### config.mk
export PLATFORM = ihp-sg13g2
export DESIGN_NAME = opc7_sram8_bridge
export DESIGN_NICKNAME = d
export VERILOG_FILES = /design/src/rtl/opc7_sram8_bridge_pkg.sv /design/src/rtl/opc7_sram8_bridge.sv
export SDC_FILE = /design/constraint.sdc
export NUM_CORES = 1
export LEC_CHECK = 0
export BUFFER_PORTS_ARGS = -buffer_cell sg13g2_buf_2
export CAP_MARGIN = 40
export CORE_MARGIN = 20
export CORE_UTILIZATION = 30
export CTS_BUF_LIST = sg13g2_buf_2 sg13g2_buf_4 sg13g2_buf_8
export DETAILED_ROUTE_END_ITERATION = 12
export MAX_ROUTING_LAYER = Metal4
export PLACE_DENSITY = 0.48
export SYNTH_ARGS = -nofsm -noshare
export SYNTH_HDL_FRONTEND = slang
export SYNTH_SLANG_ARGS = --single-unit
### constraint.sdc
create_clock -name clk -period 3.2 [get_ports clk]
set_input_delay 0.32 -clock clk [delete_from_list [all_inputs] [get_ports clk]]
set_output_delay 0.32 -clock clk [all_outputs]
set_load 0.02 [all_outputs]
### src/rtl/opc7_sram8_bridge_pkg.sv
// Shared opc7 bus-stage definitions: FSM encoding, counter widths and byte-lane helper.
package opc7_sram8_bridge_pkg;

    typedef enum logic [1:0] {
        StIdle   = 2'd0,
        StBeat   = 2'd1,
        StIoWait = 2'd2,
        StDone   = 2'd3
    } bus_state_e;

    localparam int unsigned PhaseW = 4;
    localparam int unsigned BeatW  = 2;
    localparam int unsigned TmoW   = 8;

    localparam logic [BeatW-1:0] LastBeat = 2'd3;

    function automatic logic [7:0] lane_byte(input logic [31:0] word, input logic [1:0] lane);
        return word[{lane, 3'b000} +: 8];
    endfunction

endpackage

### src/rtl/opc7_sram8_bridge.sv
// opc7 downstream bus stage: 32-bit CPU cycles to 4 little-endian byte beats on an 8-bit
// async SRAM, or a single req/ack I/O transfer, stalling the core via cpu_clken.
module opc7_sram8_bridge
    import opc7_sram8_bridge_pkg::*;
#(
    parameter int unsigned WAIT_STATES = 1,
    parameter int unsigned IO_TIMEOUT  = 255
) (
    input  logic        clk,
    input  logic        reset_b,
    input  logic [19:0] cpu_address,
    input  logic [31:0] cpu_dout,
    input  logic        cpu_rnw,
    input  logic        cpu_vpa,
    input  logic        cpu_vda,
    input  logic        cpu_vio,
    output logic [31:0] cpu_din,
    output logic        cpu_clken,
    output logic [21:0] sram_addr,
    output logic [7:0]  sram_wdata,
    input  logic [7:0]  sram_rdata,
    output logic        sram_ce_b,
    output logic        sram_oe_b,
    output logic        sram_we_b,
    output logic        sram_drive_b,
    output logic        io_req,
    output logic        io_rnw,
    output logic [19:0] io_addr,
    output logic [31:0] io_wdata,
    input  logic [31:0] io_rdata,
    input  logic        io_ack
);

    // A beat is one setup cycle (strobe_q=0) followed by WAIT_STATES+1 strobe cycles, counted
    // by phase_q from 0; the separate flag keeps the 4-bit counter sufficient for 15 wait states.
    localparam logic [PhaseW-1:0] LastPhase = PhaseW'(WAIT_STATES);
    localparam logic [TmoW-1:0]   LastTmo   = TmoW'(IO_TIMEOUT - 1);

    bus_state_e        state_q, state_d;
    logic [19:0]       addr_q, addr_d;
    logic [31:0]       data_q, data_d;
    logic              rnw_q, rnw_d;
    logic [BeatW-1:0]  beat_q, beat_d;
    logic [PhaseW-1:0] phase_q, phase_d;
    logic              strobe_q, strobe_d;
    logic [TmoW-1:0]   tmo_q, tmo_d;
    logic [31:0]       rd_q, rd_d;
    logic [31:0]       din_q, din_d;

    logic access, mem_cyc, strobe_on;

    assign mem_cyc = cpu_vpa | cpu_vda;
    assign access  = mem_cyc | cpu_vio;

    always_ff @(posedge clk) begin
        if (!reset_b) begin
            state_q  <= StIdle;
            addr_q   <= '0;
            data_q   <= '0;
            rnw_q    <= 1'b1;
            beat_q   <= '0;
            phase_q  <= '0;
            strobe_q <= 1'b0;
            tmo_q    <= '0;
            rd_q     <= '0;
            din_q    <= '0;
        end else begin
            state_q  <= state_d;
            addr_q   <= addr_d;
            data_q   <= data_d;
            rnw_q    <= rnw_d;
            beat_q   <= beat_d;
            phase_q  <= phase_d;
            strobe_q <= strobe_d;
            tmo_q    <= tmo_d;
            rd_q     <= rd_d;
            din_q    <= din_d;
        end
    end

    always_comb begin
        state_d  = state_q;
        addr_d   = addr_q;
        data_d   = data_q;
        rnw_d    = rnw_q;
        beat_d   = beat_q;
        phase_d  = phase_q;
        strobe_d = strobe_q;
        tmo_d    = tmo_q;
        rd_d     = rd_q;
        din_d    = din_q;
        unique case (state_q)
            StIdle: begin
                if (access) begin
                    addr_d = cpu_address;
                    data_d = cpu_dout;
                    rnw_d  = cpu_rnw;
                end
                if (mem_cyc) begin
                    beat_d   = '0;
                    phase_d  = '0;
                    strobe_d = 1'b0;
                    state_d  = StBeat;
                end else if (cpu_vio) begin
                    tmo_d   = '0;
                    state_d = StIoWait;
                end
            end
            StBeat: begin
                if (!strobe_q) begin
                    strobe_d = 1'b1;
                    phase_d  = '0;
                end else if (phase_q == LastPhase) begin
                    strobe_d = 1'b0;
                    phase_d  = '0;
                    if (rnw_q) rd_d[{beat_q, 3'b000} +: 8] = sram_rdata;
                    if (beat_q == LastBeat) begin
                        // cpu_din only changes once the whole word is in
                        if (rnw_q) din_d = rd_d;
                        state_d = StDone;
                    end else begin
                        beat_d = beat_q + 2'd1;
                    end
                end else begin
                    phase_d = phase_q + 4'd1;
                end
            end
            StIoWait: begin
                if (io_ack) begin
                    if (rnw_q) din_d = io_rdata;
                    state_d = StDone;
                end else if (tmo_q == LastTmo) begin
                    if (rnw_q) din_d = 32'hFFFF_FFFF;
                    state_d = StDone;
                end else begin
                    tmo_d = tmo_q + 8'd1;
                end
            end
            StDone: state_d = StIdle;
            default: state_d = StIdle;
        endcase
    end

    always_comb begin
        strobe_on    = (state_q == StBeat) && strobe_q;
        cpu_clken    = !reset_b || ((state_q == StIdle) && !access) || (state_q == StDone);
        cpu_din      = din_q;
        sram_addr    = {addr_q, beat_q};
        sram_wdata   = lane_byte(data_q, beat_q);
        sram_ce_b    = (state_q != StBeat);
        sram_oe_b    = !(strobe_on && rnw_q);
        sram_we_b    = !(strobe_on && !rnw_q);
        sram_drive_b = !(strobe_on && !rnw_q);
        io_req       = (state_q == StIoWait);
        io_rnw       = rnw_q;
        io_addr      = addr_q;
        io_wdata     = data_q;
    end

endmodule
==> metrics.yaml <==
status: "finished, violations left"
violations: "fanout limit"
yosysTopAreaCell: "dfrbpq_1"
slew_viol_final: 0
rows: 55
worst_hold_path.endpoint: "io_wdata[1]"
cts_buffers: 49
setup_viol: 0
crit_chain: "nand3b_1 > or4_1 > a221oi_1 > buf_2 > buf_1 > buf_1 > buf_1 > nand4_1 > o21ai_1"
initial_utilization_pct: 30.5
r2r_setup_slack_ns: 1.31
peakVddDrop_mv: 3.94
r2r_cells: 9
rsz0062_at_grt: "no"
dr.pass1.iters: 4
rr_endpoint: "cpu_din[15]"
layout-area-overhead-vs-synth_pct: 28.0
n_tap_cell: 0
io_pins: 220
drc: 0
endpoint_kind: "flip-flop"
synth_area_leaders: "dfrbpq_1 49%, nand2_1 7.6%, a21oi_1 6.5%"
clock-sinks: 134
vias_per_cell: 5.33
cts_htree_levels: 5
tns_ns: 0
clk_pin_slew_ns: 0.03
worstSetupPathType: "flip-flop to flip-flop"
grt_usage_pct: 9.67
power_leakage_nw: 1740
ys_ff_latch: 134
synth_simple_gate_area_share_pct: 26.2
dieArea_um2: 63000
route.metal3.wl_um: 16500
syn_avg_cell_area_um2: 15.9
ys_seq_area_share_pct: 49.2
multi_input_area_um2: 5650
ys.flop_type: "dfrbpq_1"
nets: 1327
drv_cap: 0
grt_pass1_wl_um: 49300
post_cts.repair.setup_buffers: 0
insertion_delay_ns: 0.31
port_buffers: 219
grt_pass1_vias: 7080
antenna_left: 0
fin_crit_sh_pct: 59.2
metal4_length_um: 166
grt-ovfl-total: 0
required_ns: 3.37
antenna_found_initial: 0
cts_buffer_depth: 3
arrival_ns: 2.07
max_freq_mhz: 528
slowest_stage: "or4_1"
fp.coreArea_um2: 43800
synth_top_area_share_pct: 49.2
register_area_um2: 6560
synthCells: 841
cpMostUsedCell: "buf_1"
synth-xor-area-share_pct: 0.218
synth.area.mux_share_pct: 3.37
cts_tree: "done"
layout-drive-gt1-share_pct: 22.4
cpPeakStageDelay_ns: 0.25
min_from: "cpu_dout[1]"
slew_headroom_pct: 79.5
crit_family: "buffers and inverters"
period_needed_ns: 1.89
tightest_slew_ns: 0.514
rr_startpoint: "phase_q[0]"
startpoint: "phase_q[0]"
ctsHoldBuffers: 0
total_power_mw: 4.65
die_w_um: 251
wl_per_cell_um: 27.2
hold_path_depth: 3
drv_fanout: 1
crit_fanout: 8
place_ws_ns: 1.31
gp_congestion: 0.713
worst_setup_path_start_kind: "flip-flop"
antennaDiodeCount: 0
nFillCells: 2883
crit_buf_inv: 4
synth_cell_types: 34
wirelength_um: 33500
yosysWarnings: 1
wirelength_metal2_um: 16800
hold_class: "input pin to flip-flop"
synth_compound_area_share_pct: 12.5
clock_skew_ns: 0.00807
via_count: 6561
synthesis.area_um2: 13300
ctsResizeCount: 0
grt_start_max_net_pins: 17
finalHoldViolCount: 0
power_density_nw_per_um2: 272
first_iter_violations: 209
post-route-worst-setup-slack_ns: 1.31
root_buffer: "buf_8"
die_y_um: 251
synth_comb_area_leader: "simple AND/OR/NAND/NOR gates"
dp_hpwl_um: 26600
-- cells in the mapped netlist (2+ instances only) --
library cell,number
nor2_1,28
or2_1,2
nor2b_1,12
mux2_1,8
nand2b_1,55
dfrbpq_1,134
buf_8,8
nand2_1,140
mux4_1,8
nand3b_1,46
buf_16,4
nand3_1,36
nor2_2,3
buf_2,4
nand4_1,38
nor3_1,5
or4_1,2
inv_1,9
and2_1,13
and3_1,2
or3_1,3
buf_1,91
o21ai_1,85
a21oi_1,95
-- metrics by stage --
step	util, %	cell area [µm²]	cells	hold slack, ns
global route	39.0	17100	1232	0.152
CTS	39.0	17100	1232	0.157
finish	39.0	17100	1232	0.185
floorplan	-	14300	974	0.285
global placement	36.3	15900	1177	0.286
detailed placement	36.3	15900	1177	0.286
-- worst max-delay path by stage --
stage / to / depth (start not counted)
finish: cpu_din[15] / 9
global route: cpu_din[15] / 9
CTS: sram_wdata[6] / 4
detailed placement: cpu_din[13] / 9
global placement: cpu_din[16] / 9
floorplan: cpu_din[15] / 9
-- power breakdown --
group          internal (mW)  switching (mW)
clock network           1.12           0.568
registers               2.38          0.0435
logic                  0.226           0.312
total                   3.73           0.923
-- placed cells by master (no fill, tap or decap) --
cell type and n:
xnor2_1 1, nor2b_2 1, and3_1 2, or3_1 3, nand2b_1 55, nor3_1 5
buf_1 89, nand2_1 140, nor2_2 3, nor4_1 1, a221oi_1 1, o21ai_1 85
nand3_1 36, nand4_1 38, a21o_1 1, buf_8 49, inv_4 1, mux2_1 8
nor2_1 28, tiehi 134, a22oi_1 1, nand3b_1 46, and2_1 13, nor2b_1 12
buf_2 221, a21oi_1 95, mux4_1 8, inv_1 15, nand2b_2 1, dfrbpq_1 134
or4_1 2, or2_1 2, xor2_1 1
-- cell type report --
type	instances	area share, %
Clock buffer	49	6.77
Sequential cell	134	38.4
Inverter	10	0.351
Tie cell	134	5.69
Timing Repair Buffer	310	15.5
Multi-Input combinational cell	589	33.1
Clock inverter	6	0.191
-- cells by family after synthesis --
group / Yosys count
DFF: 134
and+or+nand+nor: 388
other: 1
muxes: 16
buffers and inverters: 117
AOI/OAI and AO/OA: 183
xor gates and xnor gates: 2
-- routing by layer --
metal	track usage (%)	part of all wire (%)
Metal4	0	0.50
Metal2	15.9	50
Metal3	12.4	49
Metal5	-	0
-- flip-flops by register name, summed over array words and instances (netlist names) --
register	count
io_rnw	1
tmo_q	8
phase_q	4
rd_q	32
strobe_q	1
beat_q	2
io_wdata	32
io_addr	20
cpu_din	32
state_q	2
-- worst reg2reg max path, stage by stage, from the launching register on --
cell and delay [ns]:
dfrbpq_1 0.22, nand3b_1 0.19, or4_1 0.25, a221oi_1 0.16
buf_2 0.19, buf_1 0.18, buf_1 0.19, buf_1 0.19
nand4_1 0.14, o21ai_1 0.06
(Power assumes the default switching activity.)
